The PDK used here is IHP SG13G2 with a modified .lib file: the timing, capacitance and power values were changed, while the .lef, .gds and wire RC files are unchanged. All results below are for the modified .lib, and differ from what the original PDK gives.

## config.mk

```make
export PLATFORM = ihp-sg13g2
export DESIGN_NAME = pwm_capture
export DESIGN_NICKNAME = d
export VERILOG_FILES = /design/src/rtl/pwm_capture.sv
export SDC_FILE = /design/constraint.sdc
export NUM_CORES = 1
export LEC_CHECK = 0
export BUFFER_PORTS_ARGS = -buffer_cell sg13g2_buf_2
export CORE_ASPECT_RATIO = 1.75
export CORE_MARGIN = 20
export CORE_UTILIZATION = 52
export CTS_CLUSTER_DIAMETER = 100
export CTS_CLUSTER_SIZE = 7
export DETAILED_ROUTE_END_ITERATION = 12
export LIB_FILES = /design/modified/sg13g2_stdcell_typ_1p20V_25C.lib
export PLACE_DENSITY_LB_ADDON = 0.08
export SLEW_MARGIN = 25
export SYNTH_ARGS = -nofsm -noshare
export SYNTH_HDL_FRONTEND = slang
export SYNTH_SLANG_ARGS = --single-unit
export TNS_END_PERCENT = 20
```

## constraint.sdc

```tcl
create_clock -name clk -period 1.29 [get_ports clk]
set_input_delay 0 -clock clk [delete_from_list [all_inputs] [get_ports clk]]
set_output_delay 0 -clock clk [all_outputs]
set_load 0.005 [all_outputs]
```

## src/rtl/pwm_capture.sv

```systemverilog
`timescale 1ns/1ps
`default_nettype none
// +--------------------------------------------------------------------------+
// | pwm_capture: measures high time and period of a PWM line on a divided    |
// | tick and flags stuck lines. Optional duty divider: PWM_CAPTURE_DUTY_PCT_EN|
// | Rev 1.0                                                                  |
// +--------------------------------------------------------------------------+
module pwm_capture #(
  parameter int CLK_DIV       = 500,
  parameter int CNT_W         = 20,
  parameter int TIMEOUT_TICKS = 1000
) (
  input  logic             clk,
  input  logic             rst_n,
  input  logic             pwm_in,
  output logic [CNT_W-1:0] high_ticks,
  output logic [CNT_W-1:0] period_ticks,
  output logic             meas_valid,
  output logic             stuck_high,
  output logic             stuck_low,
  output logic [6:0]       duty_pct,
  output logic             duty_valid
);

  localparam int               PRE_W    = (CLK_DIV > 1) ? $clog2(CLK_DIV) : 1;
  localparam logic [PRE_W-1:0] PRE_LAST = PRE_W'(CLK_DIV - 1);
  localparam logic [CNT_W-1:0] TMO      = CNT_W'(TIMEOUT_TICKS);
  localparam logic [CNT_W-1:0] TMO_M1   = CNT_W'(TIMEOUT_TICKS - 1);

  typedef enum logic [1:0] {
    IDLE = 2'd0,
    HIGH = 2'd1,
    LOW  = 2'd2
  } state_t;

  state_t           state, state_nx;
  logic             sync1, s, prev;
  logic [PRE_W-1:0] pre_cnt;
  logic             tick, rise, fall, timeout;
  logic [CNT_W-1:0] run_cnt, hi_lat;
  logic             publish, expire;

  always_ff @(posedge clk or negedge rst_n) begin
    if (!rst_n) begin
      sync1   <= 1'b0;
      s       <= 1'b0;
      prev    <= 1'b0;
      pre_cnt <= '0;
    end else begin
      sync1   <= pwm_in;
      s       <= sync1;
      pre_cnt <= tick ? '0 : pre_cnt + PRE_W'(1);
      if (tick) prev <= s;
    end
  end

  assign tick    = (pre_cnt == PRE_LAST);
  assign rise    = tick &  s & ~prev;
  assign fall    = tick & ~s &  prev;
  // run_cnt saturates, so the timeout condition is met exactly once per episode.
  assign timeout = tick & ~rise & (run_cnt == TMO_M1);

  always_ff @(posedge clk or negedge rst_n) begin
    if (!rst_n) begin
      run_cnt <= '0;
      hi_lat  <= '0;
    end else if (tick) begin
      if (rise)
        run_cnt <= CNT_W'(1);
      else if (run_cnt != TMO)
        run_cnt <= run_cnt + CNT_W'(1);
      if (fall) hi_lat <= run_cnt;
    end
  end

  always_ff @(posedge clk or negedge rst_n) begin
    if (!rst_n) state <= IDLE;
    else        state <= state_nx;
  end

  always_comb begin
    state_nx = state;
    publish  = 1'b0;
    expire   = 1'b0;
    if (timeout) begin
      expire   = 1'b1;
      state_nx = IDLE;
    end else begin
      case (state)
        IDLE:    if (rise) state_nx = HIGH;
        HIGH:    if (fall) state_nx = LOW;
        LOW:     if (rise) begin
                   publish  = 1'b1;
                   state_nx = HIGH;
                 end
        default: state_nx = IDLE;
      endcase
    end
  end

  always_ff @(posedge clk or negedge rst_n) begin
    if (!rst_n) begin
      high_ticks   <= '0;
      period_ticks <= '0;
      meas_valid   <= 1'b0;
      stuck_high   <= 1'b0;
      stuck_low    <= 1'b0;
    end else begin
      meas_valid <= publish | expire;
      if (publish) begin
        period_ticks <= run_cnt;
        high_ticks   <= hi_lat;
      end else if (expire) begin
        period_ticks <= '0;
        high_ticks   <= '0;
        if (s) stuck_high <= 1'b1;
        else   stuck_low  <= 1'b1;
      end
      if (rise) begin
        stuck_high <= 1'b0;
        stuck_low  <= 1'b0;
      end
    end
  end

`ifdef PWM_CAPTURE_DUTY_PCT_EN
  localparam int DVD_W  = CNT_W + 7;
  localparam int STEP_W = $clog2(DVD_W + 1);

  logic [DVD_W-1:0]  dvd;
  logic [CNT_W-1:0]  rem, dvsr, diff;
  logic [CNT_W:0]    trial;
  logic [STEP_W-1:0] steps;
  logic              q_bit;

  // Restoring division: dividend bits leave dvd at the top, quotient bits enter at the bottom.
  always_comb begin
    trial = {rem, dvd[DVD_W-1]};
    q_bit = (trial >= {1'b0, dvsr});
    diff  = trial[CNT_W-1:0] - dvsr;
  end

  always_ff @(posedge clk or negedge rst_n) begin
    if (!rst_n) begin
      dvd        <= '0;
      rem        <= '0;
      dvsr       <= '0;
      steps      <= '0;
      duty_pct   <= '0;
      duty_valid <= 1'b0;
    end else begin
      duty_valid <= 1'b0;
      if (meas_valid) begin
        if (period_ticks != '0) begin
          dvd   <= {7'd0, high_ticks} * DVD_W'(100);
          dvsr  <= period_ticks;
          rem   <= '0;
          steps <= STEP_W'(DVD_W);
        end else begin
          steps      <= '0;
          duty_pct   <= stuck_high ? 7'd100 : 7'd0;
          duty_valid <= 1'b1;
        end
      end else if (steps != '0) begin
        rem   <= q_bit ? diff : trial[CNT_W-1:0];
        dvd   <= {dvd[DVD_W-2:0], q_bit};
        steps <= steps - STEP_W'(1);
        if (steps == STEP_W'(1)) begin
          duty_pct   <= {dvd[5:0], q_bit};
          duty_valid <= 1'b1;
        end
      end
    end
  end
`else
  assign duty_pct   = 7'd0;
  assign duty_valid = 1'b0;
`endif

endmodule
`default_nettype wire
```

## ihp-sg13g2_excerpts/config.mk

```make
# Excerpt of ihp-sg13g2/config.mk
# The design's config.mk overrides what is set with ?=.
export DONT_USE_CELLS += \
sg13g2_lgcp_1 \
sg13g2_sighold \
sg13g2_slgcp_1 \
sg13g2_dfrbp_2
export IO_PLACER_V ?= Metal2
export IO_PLACER_H ?= Metal3
export CORE_MARGIN ?= 17.5
export PLACE_DENSITY ?= 0.65
export MIN_ROUTING_LAYER    ?= Metal2
export MAX_ROUTING_LAYER    ?= Metal5
```

## ihp-sg13g2_excerpts/tech.lef

```lef
# Excerpt of ihp-sg13g2/lef/sg13g2_tech.lef
LAYER Metal2
  TYPE ROUTING ;
  DIRECTION VERTICAL ;
  PITCH 0.48 ;
  WIDTH 0.20 ;
END Metal2
LAYER Metal3
  TYPE ROUTING ;
  DIRECTION HORIZONTAL ;
  PITCH 0.42 ;
  WIDTH 0.20 ;
END Metal3
LAYER Metal4
  TYPE ROUTING ;
  DIRECTION VERTICAL ;
  PITCH 0.48 ;
  WIDTH 0.20 ;
END Metal4
LAYER Metal5
  TYPE ROUTING ;
  DIRECTION HORIZONTAL ;
  PITCH 0.42 ;
  WIDTH 0.20 ;
END Metal5
# Excerpt of ihp-sg13g2/lef/sg13g2_stdcell.lef
SITE CoreSite
  CLASS CORE ;
  SIZE 0.48 BY 3.78 ;
END CoreSite
```

## ihp-sg13g2_excerpts/setRC.tcl

```tcl
# Excerpt of ihp-sg13g2/setRC.tcl
# kohm/um and pF/um, for estimates until the routed wires are extracted.
set_layer_rc -layer Metal2 -resistance 2.53519E-03 -capacitance 1.69121E-04
set_layer_rc -layer Metal3 -resistance 1.54329E-03 -capacitance 1.82832E-04
set_layer_rc -layer Metal4 -resistance 6.31424E-04 -capacitance 1.66454E-04
set_layer_rc -layer Metal5 -resistance 6.84051E-04 -capacitance 8.57431E-05
set_wire_rc -signal -resistance 2.07259E-03 -capacitance 1.73072E-04
set_wire_rc -clock -resistance 2.48603E-03 -capacitance 1.44812E-04
```

## ihp-sg13g2_excerpts/modified/cells.lib

```liberty
/* modified .lib: these are not the original PDK's values */
/* An excerpt, not the whole library; the values are the modified ones that the flow read. It holds,
   for a selection of cell families, the type with the most instances after synthesis of the first
   run. Some cells of the worst setup path after synthesis of the first run are included. Some of
   that path's arcs have their delay table, with only the index points near the path's slews and
   loads. Further tables are examples, with their first few index points only. Everything else is
   left out. */
/* /design/modified/sg13g2_stdcell_typ_1p20V_25C.lib (modified) */
library (sg13g2_stdcell_typ_1p20V_25C) {
  delay_model : table_lookup;
  capacitive_load_unit (1,pf);
  leakage_power_unit : "1pW";
  time_unit : "1ns";
  voltage_unit : "1V";
  input_threshold_pct_fall : 50;
  input_threshold_pct_rise : 50;
  nom_voltage : 1.2;
  output_threshold_pct_fall : 50;
  output_threshold_pct_rise : 50;
  slew_lower_threshold_pct_fall : 20;
  slew_lower_threshold_pct_rise : 20;
  slew_upper_threshold_pct_fall : 80;
  slew_upper_threshold_pct_rise : 80;
  power_lut_template (POWER_7x7ds1) {
    variable_1 : input_transition_time;
    variable_2 : total_output_net_capacitance;
  }
  lu_table_template (TIMING_DELAY_7x7ds1) {
    variable_1 : input_net_transition;
    variable_2 : total_output_net_capacitance;
  }
  power_lut_template (passive_POWER_7x1ds1) {
    variable_1 : input_transition_time;
  }
  cell (sg13g2_a21oi_1) {
    area : 9.072;
    cell_leakage_power : 72.1205;
    pin (Y) {
      direction : "output";
      function : "!((A1*A2)+B1)";
      timing () {
        related_pin : "A1";
        timing_sense : negative_unate;
        timing_type : combinational;
        cell_rise (TIMING_DELAY_7x7ds1) {
          index_1 ("0.0186, 0.0966");
          index_2 ("0.001, 0.0234");
          values ( \
            "0.0633288, 0.241249", \
            "0.0980745, 0.285069" \
          );
        }
      }
    }
    pin (A1) {
      direction : "input";
      capacitance : 0.00204947;
    }
    pin (A2) {
      direction : "input";
      capacitance : 0.00207365;
    }
    pin (B1) {
      direction : "input";
      capacitance : 0.00195724;
    }
  }
  cell (sg13g2_and2_1) {
    area : 9.072;
    cell_leakage_power : 123.849;
    pin (X) {
      direction : "output";
      function : "(A*B)";
      timing () {
        related_pin : "B";
        timing_sense : positive_unate;
        timing_type : combinational;
        cell_rise (TIMING_DELAY_7x7ds1) {
          index_1 ("0.0186, 0.0966, 0.174, 0.3294");
          index_2 ("0.001, 0.0234");
          values ( \
            "0.0857459, 0.169045", \
            "0.123156, 0.207411", \
            "0.148661, 0.234365", \
            "0.185449, 0.274208" \
          );
        }
      }
    }
    pin (A) {
      direction : "input";
      capacitance : 0.00185607;
    }
    pin (B) {
      direction : "input";
      capacitance : 0.00185137;
    }
  }
  cell (sg13g2_buf_1) {
    area : 7.2576;
    cell_leakage_power : 97.079;
    pin (X) {
      direction : "output";
      function : "A";
    }
    pin (A) {
      direction : "input";
      capacitance : 0.00187861;
    }
  }
  cell (sg13g2_buf_16) {
    area : 45.36;
    pin (X) {
      direction : "output";
      function : "A";
      timing () {
        related_pin : "A";
        timing_sense : positive_unate;
        timing_type : combinational;
        cell_rise (TIMING_DELAY_7x7ds1) {
          index_1 ("0.0186, 0.0966, 0.174");
          index_2 ("0.001, 0.3744, 0.624");
          values ( \
            "0.0548502, 0.127343, 0.170523", \
            "0.0917378, 0.1654, 0.208489", \
            "0.115665, 0.191304, 0.234201" \
          );
        }
      }
    }
    pin (A) {
      direction : "input";
      capacitance : 0.0141514;
    }
  }
  cell (sg13g2_dfrbpq_1) {
    area : 48.9888;
    cell_leakage_power : 331.835;
    pin (Q) {
      direction : "output";
      function : "IQ";
      timing () {
        related_pin : "CLK";
        timing_sense : non_unate;
        timing_type : rising_edge;
        cell_fall (TIMING_DELAY_7x7ds1) {
          index_1 ("0.0186, 0.0966");
          index_2 ("0.001, 0.0234");
          values ( \
            "0.182056, 0.246759", \
            "0.226435, 0.291287" \
          );
        }
      }
    }
    pin (CLK) {
      direction : "input";
      capacitance : 0.00271429;
      internal_power () {
        rise_power (passive_POWER_7x1ds1) {
          index_1 ("0.0186, 0.0966");
          values ( \
            "0.0110468, 0.0106605" \
          );
        }
      }
    }
    pin (D) {
      direction : "input";
      capacitance : 0.00139123;
    }
    pin (RESET_B) {
      direction : "input";
      capacitance : 0.00498493;
    }
    ff (IQ,IQN) {
      clear : "RESET_B'";
      clocked_on : "CLK";
      next_state : "D";
    }
  }
  cell (sg13g2_inv_1) {
    area : 5.4432;
    cell_leakage_power : 76.8639;
    pin (Y) {
      direction : "output";
      function : "!(A)";
      timing () {
        related_pin : "A";
        timing_sense : negative_unate;
        timing_type : combinational;
        cell_rise (TIMING_DELAY_7x7ds1) {
          index_1 ("0.0186, 0.0966, 0.174");
          index_2 ("0.001, 0.0234");
          values ( \
            "0.0160405, 0.0662196", \
            "0.0310701, 0.0993556", \
            "0.0385783, 0.125603" \
          );
        }
      }
    }
    pin (A) {
      direction : "input";
      capacitance : 0.00192119;
    }
  }
  cell (sg13g2_mux2_1) {
    area : 18.144;
    cell_leakage_power : 293.143;
    pin (X) {
      direction : "output";
      function : "(!S*A0)+(S*A1)";
      timing () {
        related_pin : "A0";
        timing_sense : positive_unate;
        timing_type : combinational;
        cell_rise (TIMING_DELAY_7x7ds1) {
          index_1 ("0.0186, 0.0966, 0.174");
          index_2 ("0.001, 0.0234");
          values ( \
            "0.0629876, 0.119291", \
            "0.0913016, 0.14787", \
            "0.110569, 0.16785" \
          );
        }
      }
    }
    pin (A0) {
      direction : "input";
      capacitance : 0.00219663;
    }
    pin (A1) {
      direction : "input";
      capacitance : 0.00227884;
    }
    pin (S) {
      direction : "input";
      capacitance : 0.00398974;
    }
  }
  cell (sg13g2_nand2_1) {
    area : 7.2576;
    cell_leakage_power : 73.9335;
    pin (Y) {
      direction : "output";
      function : "!(A*B)";
      internal_power () {
        related_pin : "B";
        rise_power (POWER_7x7ds1) {
          index_1 ("0.0186, 0.0966, 0.174");
          index_2 ("0.001, 0.0234");
          values ( \
            "0.0017647, 0.00189817", \
            "0.00162669, 0.00177502", \
            "0.00173194, 0.00171923" \
          );
        }
      }
    }
    pin (A) {
      direction : "input";
      capacitance : 0.00251076;
    }
    pin (B) {
      direction : "input";
      capacitance : 0.00259096;
    }
  }
  cell (sg13g2_nand4_1) {
    area : 10.8864;
    pin (Y) {
      direction : "output";
      function : "!(A*B*C*D)";
      timing () {
        related_pin : "D";
        timing_sense : negative_unate;
        timing_type : combinational;
        cell_fall (TIMING_DELAY_7x7ds1) {
          index_1 ("0.0186, 0.0966, 0.174, 0.3294");
          index_2 ("0.001, 0.0234");
          values ( \
            "0.0696833, 0.219148", \
            "0.091387, 0.243587", \
            "0.10626, 0.263286", \
            "0.128092, 0.297373" \
          );
        }
      }
    }
    pin (A) {
      direction : "input";
      capacitance : 0.0024978;
    }
    pin (B) {
      direction : "input";
      capacitance : 0.002619;
    }
    pin (C) {
      direction : "input";
      capacitance : 0.00263529;
    }
    pin (D) {
      direction : "input";
      capacitance : 0.00260943;
    }
  }
  cell (sg13g2_nor2_1) {
    area : 7.2576;
    cell_leakage_power : 64.6803;
    pin (Y) {
      direction : "output";
      function : "!(A+B)";
    }
    pin (A) {
      direction : "input";
      capacitance : 0.00294946;
    }
    pin (B) {
      direction : "input";
      capacitance : 0.00283149;
    }
  }
  cell (sg13g2_nor4_2) {
    area : 21.7728;
    pin (Y) {
      direction : "output";
      function : "!(A+B+C+D)";
      timing () {
        related_pin : "B";
        timing_sense : negative_unate;
        timing_type : combinational;
        cell_rise (TIMING_DELAY_7x7ds1) {
          index_1 ("0.0186, 0.0966, 0.174");
          index_2 ("0.001, 0.0468, 0.078");
          values ( \
            "0.11385, 0.407894, 0.605324", \
            "0.140996, 0.436462, 0.634286", \
            "0.158664, 0.459182, 0.657425" \
          );
        }
      }
    }
    pin (A) {
      direction : "input";
      capacitance : 0.00558611;
    }
    pin (B) {
      direction : "input";
      capacitance : 0.00554565;
    }
    pin (C) {
      direction : "input";
      capacitance : 0.0055019;
    }
    pin (D) {
      direction : "input";
      capacitance : 0.00536795;
    }
  }
  cell (sg13g2_o21ai_1) {
    area : 9.072;
    cell_leakage_power : 94.98;
    pin (Y) {
      direction : "output";
      function : "!((A1+A2)*B1)";
      timing () {
        related_pin : "A1";
        timing_sense : negative_unate;
        timing_type : combinational;
        cell_fall (TIMING_DELAY_7x7ds1) {
          index_1 ("0.0186, 0.0966");
          index_2 ("0.001, 0.0234");
          values ( \
            "0.0421719, 0.128659", \
            "0.0666231, 0.160665" \
          );
        }
      }
      internal_power () {
        related_pin : "B1";
        rise_power (POWER_7x7ds1) {
          index_1 ("0.0186, 0.0966, 0.174");
          index_2 ("0.001, 0.0234, 0.039");
          values ( \
            "0.0017434, 0.00227209, 0.00226424", \
            "0.00158552, 0.00202911, 0.00206923", \
            "0.00173816, 0.0018802, 0.00202057" \
          );
        }
      }
    }
    pin (A1) {
      direction : "input";
      capacitance : 0.0032704;
    }
    pin (A2) {
      direction : "input";
      capacitance : 0.00324038;
    }
    pin (B1) {
      direction : "input";
      capacitance : 0.00311334;
    }
  }
  cell (sg13g2_or2_1) {
    area : 9.072;
    cell_leakage_power : 128.682;
    pin (X) {
      direction : "output";
      function : "(A+B)";
      timing () {
        related_pin : "A";
        timing_sense : positive_unate;
        timing_type : combinational;
        cell_rise (TIMING_DELAY_7x7ds1) {
          index_1 ("0.0186, 0.0966, 0.174");
          index_2 ("0.001, 0.0234");
          values ( \
            "0.0450934, 0.0978728", \
            "0.0748243, 0.128022", \
            "0.0939976, 0.147891" \
          );
        }
      }
    }
    pin (A) {
      direction : "input";
      capacitance : 0.00175281;
    }
    pin (B) {
      direction : "input";
      capacitance : 0.00163096;
    }
  }
  cell (sg13g2_tielo) {
    area : 7.2576;
    cell_leakage_power : 43.386;
    pin (L_LO) {
      direction : "output";
      function : "0";
    }
  }
  cell (sg13g2_xor2_1) {
    area : 14.5152;
    cell_leakage_power : 253.199;
    pin (X) {
      direction : "output";
      function : "(A^B)";
      timing () {
        related_pin : "A";
        timing_sense : non_unate;
        timing_type : combinational;
        cell_rise (TIMING_DELAY_7x7ds1) {
          index_1 ("0.0186, 0.0966");
          index_2 ("0.001, 0.0234, 0.039");
          values ( \
            "0.0446319, 0.144907, 0.213585", \
            "0.0663781, 0.170063, 0.238965" \
          );
        }
      }
    }
    pin (A) {
      direction : "input";
      capacitance : 0.00568782;
    }
    pin (B) {
      direction : "input";
      capacitance : 0.00508425;
    }
  }
}
```

The following results are with the modified .lib, not the original.
==> Word level (Yosys, flattened, before mapping) <==
Cells that the tools add are included.
{ "classes": {"n_reduce_logical": 11, "n_addsub": 2, "eq_ne": 9, "bitwise_logic": 10, "mux": 22} }
{ "ops": {"columns": ["op", "count"], "rows": [
  ["20-bit 2-to-1 mux", 5],
  ["20-bit by 1-bit adder with 20-bit output (second input constant)", 1],
  ["20-bit by 10-bit == test with 1-bit output (second input constant)", 1],
  ["20-bit by 10-bit inequality test with 1-bit output (second input constant)", 1],
  ["1-bit 2-to-1 mux", 12],
  ["9-bit by 1-bit adder with 9-bit output (second input constant)", 1],
  ["9-bit == test (second input constant)", 1],
  ["9-bit 2-to-1 mux", 1],
  ["2-bit nonzero test", 4],
  ["1-bit bitwise AND", 6],
  ["2-bit 2-to-1 mux", 3],
  ["2-bit AND reduction", 3],
  ["3-bit AND reduction", 2],
  ["2-bit case mux with 2 select lines", 1],
  ["3-bit by 1-bit inequality test with 1-bit output (second input constant)", 1],
  ["3-bit inequality test (second input constant)", 1],
  ["1-bit inverter", 3],
  ["2-bit by 1-bit == test with 1-bit output (second input constant)", 1],
  ["2-bit == test (second input constant)", 1],
  ["2-bit logical NOT", 1],
  ["2-bit by 1-bit inequality test with 1-bit output (second input constant)", 1],
  ["2-bit inequality test (second input constant)", 1],
  ["2-bit OR reduction", 1],
  ["1-bit bitwise OR", 1]
]} }
{ "totals": {"reg_bits": 97, "out_inout_bits": 51, "input_bits": 3} }

==> Depth between registers and ports, before layout <==
Gate-level depths: netlist of the first run.
{ "logic_depth": {"depth_word": 10, "ltp_mapped": 10} }

==> Worst setup path after synthesis of the first run <==
OpenSTA, ideal clock, no wires.
{ "synth_timing": {"path_kind": "flip-flop to flip-flop", "startpoint": "register run_cnt[17]", "endpoint": "register high_ticks[0]", "path_buffers": 2, "arrival_time_ns": 1.140, "stages_incl_launch_ff": 8, "slack_ns": 0.008, "required_time_ns": 1.148, "path_cell_list": "dfrbpq_1 > nor4_2 > nand4_1 > nor4_2 > and2_1 > buf_8 > buf_16 > o21ai_1"} }
{ "synth_via": {"elab_chain_cells": 4} }
{ "synth_rtl": {"columns": ["item", "line_no", "text"], "rows": [
  ["from (decl)", "40", "logic [CNT_W-1:0] run_cnt, hi_lat;"],
  ["from (signal assigned)", "71", "run_cnt <= run_cnt + CNT_W'(1);"],
  ["20-bit by 10-bit == test with 1-bit output *", "61", "assign timeout = tick & ~rise & (run_cnt == TMO_M1);"],
  ["1-bit bitwise AND *", "61", null],
  ["1-bit 2-to-1 mux", "85", "if (timeout) begin"],
  ["20-bit 2-to-1 mux or 2-bit nonzero test (tied branches)", null, null],
  ["to (signal assigned)", "112", "high_ticks <= hi_lat;"],
  ["to (decl)", "16", "output logic [CNT_W-1:0] high_ticks,"]
]} }
Every way passes the cells marked *; elsewhere a longest branch is shown, timed or not.
A chain may end at the register's enable or synchronous reset.

==> Worst setup path in the final report of the first run <==
{ "layout_timing": {"startpoint": "register run_cnt[10]", "endpoint": "register high_ticks[5]"} }
The elaborated chain is that of the path after synthesis.

==> The excerpt's cells in the synthesized netlist of the first run <==
{ "synth_cell_usage": {"columns": ["lib_cell", "count", "area_um2"], "rows": [
  ["dfrbpq_1", 97, 4751.9],
  ["nand2_1", 91, 660.4],
  ["o21ai_1", 45, 408.2],
  ["nor2_1", 25, 181.4],
  ["mux2_1", 19, 344.7],
  ["buf_1", 19, 137.9],
  ["xor2_1", 18, 261.3],
  ["nand4_1", 11, 119.8],
  ["and2_1", 7, 63.5],
  ["inv_1", 6, 32.7],
  ["buf_16", 4, 181.4],
  ["nor4_2", 4, 87.1],
  ["a21oi_1", 4, 36.3],
  ["or2_1", 4, 36.3],
  ["tielo", 1, 7.3],
  ["types not in the excerpt (19)", 59, 718.4],
  ["total", 414, 8028.6]
]} }

==> Worst setup path after synthesis of the first run, arc by arc <==
OpenSTA, ideal clock, no wires.
{ "synth_launch": {"path_kind": "flip-flop to flip-flop", "launch_clk_at_ns": 0.0000} }
{ "synth_arcs": {"columns": ["lib_cell", "pins", "edges", "in_slew_ns", "fanout", "load_cap_pF", "cell_delay_ns", "out_arrival_ns"], "rows": [
  ["dfrbpq_1", "CLK -> Q", "rise -> fall", 0.0000, 6, 0.0203, 0.2272, 0.2272],
  ["nor4_2", "A -> Y", "fall -> rise", 0.0824, 1, 0.0027, 0.1523, 0.3795],
  ["nand4_1", "D -> Y", "rise -> fall", 0.0969, 3, 0.0114, 0.1622, 0.5417],
  ["nor4_2", "B -> Y", "fall -> rise", 0.1383, 5, 0.0108, 0.2146, 0.7563],
  ["and2_1", "B -> X", "rise -> rise", 0.1722, 1, 0.0072, 0.1719, 0.9282],
  ["buf_8", "A -> X", "rise -> rise", 0.0557, 4, 0.0576, 0.0942, 1.0224],
  ["buf_16", "A -> X", "rise -> rise", 0.0422, 10, 0.0337, 0.0724, 1.0948],
  ["o21ai_1", "A1 -> Y", "rise -> fall", 0.0230, 1, 0.0014, 0.0451, 1.1399]
]} }
{ "synth_path_end": {"arrival_time_ns": 1.1399, "required_time_ns": 1.1481, "slack_ns": 0.0082} }

The following results are with the modified .lib, not the original.
==> results of run 1 <==
-- worst max-delay path, stage by stage (launching register included) --
cell and delay (ns):
dfrbpq_2 0.22, nor4_2 0.16, nand4_1 0.19, nor4_2 0.21, and2_2 0.20, buf_8 0.10, buf_2 0.10, o21ai_1 0.06
-- synthesized netlist by cell type --
master,count
or3_2,1
buf_2,5
mux2_1,19
or2_1,4
buf_1,19
nor2b_1,4
and3_1,5
nor4_1,2
nor2_1,25
tielo,1
buf_8,4
or4_1,1
nand2b_1,5
a22oi_1,3
mux2_2,1
nand3_1,11
or3_1,2
nor4_2,4
dlygate4sd1_1,1
and2_1,7
and4_1,3
nand4_1,11
xnor2_1,5
a21oi_1,4
nand2_1,91
or2_2,1
buf_16,4
nor3_1,2
dfrbpq_1,97
o21ai_1,45
nor3_2,1
xor2_1,18
inv_1,6
buf_4,2
-- state kept, by name (all words and copies together), names as in the netlist --
| register | count |
|---|---|
| prev | 1 |
| stuck_high | 1 |
| sync1 | 1 |
| period_ticks | 20 |
| meas_valid | 1 |
| high_ticks | 20 |
| state | 2 |
| run_cnt | 20 |
| pre_cnt | 9 |
| stuck_low | 1 |
| hi_lat | 20 |
| s | 1 |
-- final cells by class --
type / count / area [um^2] / share of cell area, %
flip-flops and latches: 97 / 4757 / 47.72
multi-input cells: 275 / 2774 / 27.83
repair buffers: 154 / 1381 / 13.85
clock buffers: 32 / 967.1 / 9.700
tie cells: 8 / 58.06 / 0.5823
inverters: 6 / 32.66 / 0.3276
-- metal layers --
metal / vias to the layer above / part of all wire, % / GRT usage (%)
Metal5: - / 0 / 0
Metal4: 0 / 2.1 / 0.1368
Metal3: 41 / 38 / 9.823
Metal2: 1434 / 60 / 20.87
Metal1: 1758 / - / -
-- cells by family after synthesis --
| family | count (synthesis) | share of synthesized area, % |
|---|---|---|
| DFF | 97 | 59.19 |
| muxes | 20 | 4.542 |
| other | 1 | 0.09040 |
| xor gates and xnor gates | 23 | 4.158 |
| and+or+nand+nor | 180 | 19.41 |
| buffers and inverters | 41 | 6.667 |
| AOI/OAI and AO/OA | 52 | 5.942 |
-- through the flow --
stage / TNS (ns) / cell area (um^2) / utilization (%) / hold WS, ns
2_1_floorplan: 0 / 8080 / - / 0.03803
3_3_place_gp: -0.005218 / 8725 / 58.72 / 0.09811
3_5_place_dp: -2.988 / 8725 / 58.72 / 0.09938
4_1_cts: -0.005413 / 9823 / 66.11 / 0.1497
5_1_grt: -3.293 / 9970 / 67.09 / 0.1329
6_report: -2.241 / 9970 / 67.09 / 0.1436
-- final timing paths --
check | cells past startpoint | endpoint | slack [ns]
max | 7 | high_ticks[5]$_DFFE_PN0P_ | -0.09
min | 2 | run_cnt[11]$_DFFE_PN0P_ | 0.14
max reg2reg | 7 | high_ticks[5]$_DFFE_PN0P_ | -0.09
min reg2reg | 0 | s$_DFF_PN0_ | 0.23
max in group asynchronous | 3 | pre_cnt[3]$_DFF_PN0_ | 0.82
min in group clk | 2 | sync1$_DFF_PN0_ | 0.18
-- power groups by stage --
stage	clock [W]	combinational (W)	sequential [W]
finish	0.00305	0.0000588	0.00406
global route	0.00320	0.0000672	0.00406
CTS	0.00308	0.0000590	0.00406
detailed placement	0	0.0000565	0.00409
global placement	0	0.0000554	0.00409
floorplan	0	0.00000737	0.00410
-- timing repair --
| action | 4_1_cts | 5_1_grt |
|---|---|---|
| endpoints found under the hold margin | 1 | 0 |
| pin swaps | 9 | 23 |
| setup buffers | 7 | 7 |
| gates resized for setup | 9 | 23 |
| hold buffers | 1 | 0 |
| endpoints found under the setup margin | 48 | 68 |
==> metrics.txt, run 1 <==
run status finished, violations left; violations in the final reports max-fanout violations, negative setup slack; Int Power 0.006268 W; 1st-iter DRT viols 149; critical path class flop to flop; via count of the first global-routing pass 3415; Gate Count Post-Synth 414; Worst Path Max Fanout 8; non-filler instance count after layout 572; placeable core region 14860 um^2; worst clock skew 0.007388 ns; worst flop-to-flop path startpoint run_cnt[10]$_DFFE_PN0P_; Highest Clock Rate 0.7267 GHz; GPL Wtd Cong 0.5065; combined global-route utilization of all metal layers 7.373%; fraction of layout cells with a size suffix above 1 20.63%; clock power share 42.6%; HPWL after detailed placement 10860 um; number of nets in the final layout 562; global-route wire length before repair 22120 um; number of standard-cell rows in the floorplan 42; endpoint kind of the worst setup timing path flop; beginning of the critical path run_cnt[10]$_DFFE_PN0P_; fraction of post-synthesis cell area in the top cell type by area 59.19%; clock edge transition at the registers on the reported setup and hold paths 0.03 ns; Pins Over Slew Limit 0; CTS H-tree lvls 4; crit share post-route 106.7%; remaining antenna violation count after routing 0; starting utilization of the core area 54.03%; mapped cell area 8029 um^2; largest net degree at the start of global routing 17; Critical Path RT 1.42 ns; chip width 133.9 um; switching share of total power 12.62%; total setup violations reported at the end of the flow 39; Filler Cell Count 697; vias per inst 5.652; CP Data Arrival Time 1.50 ns; synthesis warning total 1; largest buffer count on any clock path 2; worst skew pair latency 0.27 ns; post-layout total power 0.007173 W; #FFs+latches synth 97; first-pass iteration count of the detailed router 4; logic gate share of total power 0.8%; total of buffers placed on input and output ports 45; proportion of synthesized chip area in sequential cells 59.19%; MaxCap Viol Count 0; Detail Route Metal3 WL 5293 um; clock root buffer buf_8; final hold violation count 0; Rel. slew slack 91.25%; Synth area leader dfrbpq_1; post-detailed-route DRC marker count 0; top area cells in the synthesized netlist dfrbpq_1, nand2_1, o21ai_1; antenna violations before repair 0; Syn-to-layout area delta 24.18%; final wirelength 14020 um; Final min period 1.376 ns; Metal4 routed wirelength 301 um; unique cell type count in the Yosys netlist 34; Place WS -0.1247 ns; most frequent cells in the layout dfrbpq_1, nand2_1, buf_1, buf_2, o21ai_1; Total Die Area 27370 um^2; critical path launch point type flop; static leakage 293.8 nW; pwr/cell area 719.5 nW/um^2; top-level port count 54; sum of routed wire segments on Metal2 8426 um; vias 3233; final antenna diode count 0; relative contribution of sequential cells to total power 56.6%; max-fanout violation count 1; leftover overflow at the end of global routing 0; switching power total 0.0009050 W; number of buffers created by CTS 17; final worst-path setup slack -0.08612 ns; clock tree from TritonCTS built; Tap Cells 0; post-placement cell count 529; Wirelength per Cell 24.51 um; clk sinks 97; transition time at the pin with the least slew margin 0.2193 ns; worst hold-check path type primary input to asynchronous set/reset pin; Worst VDD drop 7.824 mV; setup repair after global routing missed its margin yes; leading cell type in the layout, fill and taps excluded dfrbpq_1; average size of a mapped cell 19.39 um^2; die extent in y 204.4 um
Power figures use the tool's default switching activity.
==> run 2: changes to the inputs <==
--- a/config.mk
+++ b/config.mk
@@ -5,10 +5,11 @@
 export SDC_FILE = /design/constraint.sdc
 export NUM_CORES = 1
 export LEC_CHECK = 0
+export ABC_AREA = 0
 export BUFFER_PORTS_ARGS = -buffer_cell sg13g2_buf_2
 export CORE_ASPECT_RATIO = 1.75
 export CORE_MARGIN = 20
-export CORE_UTILIZATION = 52
+export CORE_UTILIZATION = 62
 export CTS_CLUSTER_DIAMETER = 100
 export CTS_CLUSTER_SIZE = 7
 export DETAILED_ROUTE_END_ITERATION = 12
==> constraint.sdc (replaced) <==
create_clock -name clk -period 1.6 [get_ports clk]
set_input_delay 0 -clock clk [delete_from_list [all_inputs] [get_ports clk]]
set_output_delay 0 -clock clk [all_outputs]
set_load 0.005 [all_outputs]
The following results are with the modified .lib, not the original.
==> run 2 against run 1 <==
Effect of this change:
- the flow finishes with violations (max-fanout violations)
- cell count down 7.9%
- count of clock-buffer cells in the layout unchanged
- register-to-register slack better by 0.18 ns
- die area down 12%
- worst hold slack better by 0.012 ns
- first-iteration DRC count down 4.7%
- flip-flop and latch count unchanged
- critical path type unchanged
- critical endpoint is now high_ticks[18]$_DFFE_PN0P_
- largest power group unchanged
==> metrics.txt, run 2 (synthesized netlist as in run 1, its figures left out) <==
critical path launch point type flop; Detail Route Metal3 WL 5192 um; Metal4 routed wirelength 323 um; total setup violations reported at the end of the flow 0; end of the worst register-to-register path high_ticks[18]$_DFFE_PN0P_; CTS H-tree lvls 4; number of nets in the final layout 517; total of buffers placed on input and output ports 45; transition time at the pin with the least slew margin 0.3427 ns; sequential standard cell area 4752 um^2; antenna violations before repair 0; chip width 126.0 um; largest net degree at the start of global routing 17; combined global-route utilization of all metal layers 8.020%; post-placement cell count 494; final hold violation count 0; via count of the first global-routing pass 3215; Final min period 1.511 ns; non-filler instance count after layout 527; HPWL after detailed placement 10160 um; footprint of the multi-input gates 2736 um^2; critical path class flop to flop; highest routed metal layer Metal4; endpoint kind of the worst setup timing path flop; Highest Clock Rate 0.6619 GHz; pwr/cell area 611.5 nW/um^2; worst flop-to-flop path startpoint run_cnt[16]$_DFFE_PN0P_; leftover overflow at the end of global routing 0; final antenna diode count 0; Place WS 0.06102 ns; die extent in y 190.5 um; clock edge transition at the registers on the reported setup and hold paths 0.03 ns; Worst Path Max Fanout 8; global-route wire length before repair 21000 um; sum of routed wire segments on Metal2 7925 um; remaining antenna violation count after routing 0; CP Data Arrival Time 1.63 ns; CP Capture Point high_ticks[18]$_DFFE_PN0P_; clk sinks 97; vias 3197; placeable core region 12600 um^2; largest buffer count on any clock path 2; post-detailed-route DRC marker count 0; fraction of layout cells with a size suffix above 1 17.65%; final worst-path setup slack 0.08927 ns; beginning of the critical path run_cnt[16]$_DFFE_PN0P_; Worst Reg2Reg Path Length in Cells 7; total setup buffers inserted after CTS 0; Wirelength per Cell 25.50 um; Syn-to-layout area delta 17.58%; Total Die Area 24010 um^2; Pins Over Slew Limit 0; worst hold-check path type primary input to asynchronous set/reset pin; Worst VDD drop 5.129 mV; worst skew pair latency 0.27 ns; leading cell type in the layout, fill and taps excluded dfrbpq_1; final wirelength 13440 um; Tap Cells 0; crit share post-route 94.42%; Post-Route Setup TNS 0 ns; Rel. slew slack 86.33%; number of standard-cell rows in the floorplan 39; most frequent cells in the layout dfrbpq_1, nand2_1, buf_1, buf_2, o21ai_1; 1st-iter DRT viols 142; setup repair after global routing missed its margin no; MaxCap Viol Count 0; Worst Hold Margin 0.1556 ns; max-fanout violation count 1; Filler Cell Count 543; top-level port count 54; clock root buffer buf_8; clock tree from TritonCTS built; Critical Path RT 1.72 ns; GPL Wtd Cong 0.4941; violations in the final reports max-fanout violations; first-pass iteration count of the detailed router 4; worst clock skew 0.008382 ns; Layout Utilization 74.95%; static leakage 204.5 nW; starting utilization of the core area 63.74%; vias per inst 6.066; run status finished, violations left; worst setup slack for register-to-register paths 0.09 ns; number of buffers created by CTS 17
-- run 2: cell count changes in the layout (fill, tap and decap cells not counted), sizes merged --
cell | previous run | this run
buf | 185 | 140
-- run 2: where the power goes --
part | switching, W | internal [W]
clock network | 0.000682 | 0.00177
logic | 0.0000369 | 0.00000878
registers | 0.00000124 | 0.00327
total | 0.000721 | 0.00505
-- run 2: metal layers --
metal / global-route usage, % / vias up
Metal5: 0 / -
Metal4: 0 / 0
Metal3: 10.52 / 65
Metal2: 23.13 / 1460
Metal1: - / 1672
-- run 2: worst min-delay path by stage --
stage	end	start	slack, ns
3_5_place_dp	sync1$_DFF_PN0_	pwm_in	0.10
6_report	period_ticks[1]$_DFFE_PN0P_	rst_n	0.16
2_1_floorplan	sync1$_DFF_PN0_	pwm_in	0.04
4_1_cts	sync1$_DFF_PN0_	rst_n	0.14
5_1_grt	sync1$_DFF_PN0_	rst_n	0.15
3_3_place_gp	sync1$_DFF_PN0_	pwm_in	0.1
-- run 2: final cells by class --
cell class,instances,share of cell area (%)
Clock buffer,32,10.24
Inverter,6,0.3460
Multi-Input combinational cell,275,28.98
Sequential cell,97,50.34
Tie cell,8,0.6150
Timing Repair Buffer,109,9.475
-- run 2: what timing repair did --
item | in CTS | in global routing
setup endpoints to repair | 0 | 20
endpoints found under the hold margin | 1 | 0
hold buffers | 1 | 0
gates resized for setup | 0 | 4
-- run 2: stage by stage --
step,total power (W),instance area (um^2)
6_report,0.005773,9440
5_1_grt,0.005896,9440
4_1_cts,0.005802,9433
3_5_place_dp,0.003346,8450
3_3_place_gp,0.003344,8450
2_1_floorplan,0.003310,8080
-- run 2: worst max-delay path, cell delays in order (launching register included) --
cell and delay (ns):
dfrbpq_1 0.26, nor4_2 0.16, nand4_1 0.19, nor4_2 0.20
and2_1 0.18, buf_2 0.15, buf_1 0.14, o21ai_1 0.08
==> run 3: changes to the inputs <==
==> constraint.sdc (replaced) <==
create_clock -name clk -period 1.9 [get_ports clk]
set_input_delay 0 -clock clk [delete_from_list [all_inputs] [get_ports clk]]
set_output_delay 0 -clock clk [all_outputs]
set_load 0.005 [all_outputs]
The following results are with the modified .lib, not the original.
==> run 3 against run 2 <==
Effect of this change:
- the flow still finishes with violations (max-fanout violations)
- critical path depth did not move
- critical endpoint is now high_ticks[6]$_DFFE_PN0P_
- power down 16%
- die area did not move
- highest routed layer is now Metal5
- largest power group unchanged
- count of clock-buffer cells in the layout stayed put
==> metrics.txt, run 3 (synthesized netlist as in run 1, its figures left out) <==
run status finished, violations left; violations in the final reports max-fanout violations; largest buffer count on any clock path 2; worst clock skew 0.02134 ns; critical path launch point type flop; chip width 126.0 um; Critical Path Slowest Stage Cell dfrbpq_1; combined global-route utilization of all metal layers 8.164%; total setup violations reported at the end of the flow 0; Tap Cells 0; Critical Path RT 2.02 ns; sum of routed wire segments on Metal2 8236 um; die extent in y 190.5 um; total of buffers placed on input and output ports 45; remaining antenna violation count after routing 0; post-detailed-route DRC marker count 0; Filler Cell Count 543; vias 3105; number of buffers created by CTS 17; final hold violation count 0; Place WS 0.2565 ns; leftover overflow at the end of global routing 0; fraction of layout cells with a size suffix above 1 17.09%; Highest Clock Rate 0.5988 GHz; vias per inst 6.029; crit share post-route 87.90%; Post-Route Setup TNS 0 ns; via count of the first global-routing pass 3183; number of standard-cell rows in the floorplan 39; antenna violations before repair 0; Metal4 routed wirelength 422 um; global-route wire length before repair 21530 um; final antenna diode count 0; top-level port count 54; worst skew pair latency 0.27 ns; Final min period 1.670 ns; Rel. slew slack 87.08%; sequential standard cell area 4752 um^2; starting utilization of the core area 63.74%; Pins Over Slew Limit 0; critical path class flop to flop; setup repair after global routing missed its margin no; footprint of the multi-input gates 2734 um^2; CTS H-tree lvls 4; 1st-iter DRT viols 208; Total Die Area 24010 um^2; Detail Route Metal3 WL 4945 um; clock tree from TritonCTS built; max-fanout violation count 1; final wirelength 13630 um; transition time at the pin with the least slew margin 0.3240 ns; final worst-path setup slack 0.2299 ns; Syn-to-layout area delta 16.50%; number of nets in the final layout 505; static leakage 207.3 nW; CP Data Arrival Time 1.79 ns; Worst VDD drop 5.692 mV; leading cell type in the layout, fill and taps excluded dfrbpq_1; HPWL after detailed placement 10130 um; Worst Path Max Fanout 7; worst hold-check path type primary input to flop; clock root buffer buf_8; Slowest Stage Delay on Critical Path 0.28 ns; clock edge transition at the registers on the reported setup and hold paths 0.03 ns; endpoint kind of the worst setup timing path flop; pwr/cell area 519.6 nW/um^2; clk sinks 97; MaxCap Viol Count 0; largest net degree at the start of global routing 17; worst setup slack for register-to-register paths 0.23 ns; most frequent cells in the layout dfrbpq_1, nand2_1, buf_2, buf_1, o21ai_1; GPL Wtd Cong 0.4929; cells along the critical path nor4_2, nand4_1, nor4_2, and2_1, buf_2, buf_2, o21ai_1; Wirelength per Cell 26.47 um; first-pass iteration count of the detailed router 4; placeable core region 12600 um^2
run 3: cell types whose count changed in the layout (fill, tap and decap cells not counted), sizes merged:
| cell | previous run | this run |
|---|---|---|
| buf | 140 | 127 |
| dlygate4sd3 | 1 | 2 |
run 3: timing repair:
action | 4_1_cts | 5_1_grt
setup endpoints to repair | 0 | 0
endpoints found under the hold margin | 3 | 0
setup buffers | 0 | 0
hold buffers | 2 | 0
resized for setup | 0 | 0
run 3: path summary, 6_finish.rpt:
| check | cells after the start | startpoint | end |
|---|---|---|---|
| setup / recovery | 7 | run_cnt[12]$_DFFE_PN0P_ | high_ticks[6]$_DFFE_PN0P_ |
| hold / removal | 2 | pwm_in | sync1$_DFF_PN0_ |
| setup reg to reg | 7 | run_cnt[12]$_DFFE_PN0P_ | high_ticks[6]$_DFFE_PN0P_ |
| hold reg to reg | 0 | sync1$_DFF_PN0_ | s$_DFF_PN0_ |
| max in group asynchronous | 5 | rst_n | period_ticks[10]$_DFFE_PN0P_ |
| min in group asynchronous | 2 | rst_n | high_ticks[1]$_DFFE_PN0P_ |
run 3: per-stage QoR:
stage / total power (W) / area, um^2 / util (%) / hold slack [ns] / cells
after global routing: 0.004972 / 9353 / 74.26 / 0.1851 / 515
final: 0.004860 / 9353 / 74.26 / 0.1944 / 515
after detailed placement: 0.002816 / 8354 / 66.32 / 0.09877 / 481
after global placement: 0.002815 / 8354 / 66.32 / 0.09708 / 481
after floorplan: 0.002787 / 8080 / - / 0.03803 / 421
after CTS: 0.004880 / 9353 / 74.26 / 0.1788 / 515
run 3: cell type report:
type	instances	area share (%)
clock buffers	32	10.34
inverters	6	0.3492
multi-input cells	275	29.23
flip-flops and latches	97	50.81
tie cells	8	0.6208
repair buffers	97	8.652
run 3: worst max-delay path, delay by kind of cell (launching register included):
kind | cells | cell delay, ns
buffers and inverters | 2 | 0.26
and+or+nand+nor | 4 | 0.92
DFF | 1 | 0.28
AOI/OAI and AO/OA | 1 | 0.07
run 3: report_power, final:
part | internal, W | total (W) | switching, W
combinational | 0.00000815 | 0.0000380 | 0.0000298
sequential | 0.00276 | 0.00276 | 0.00000109
clock | 0.00149 | 0.00207 | 0.000574
run 3: routing by layer:
layer   track usage, %  part of all wire (%)  vias to the layer above
Metal4          0.3320                   3.1                        4
Metal2           23.71                    60                     1403
Metal5               0                  0.19                        -
Metal3           10.32                    36                       55
Metal1               -                     -                     1643
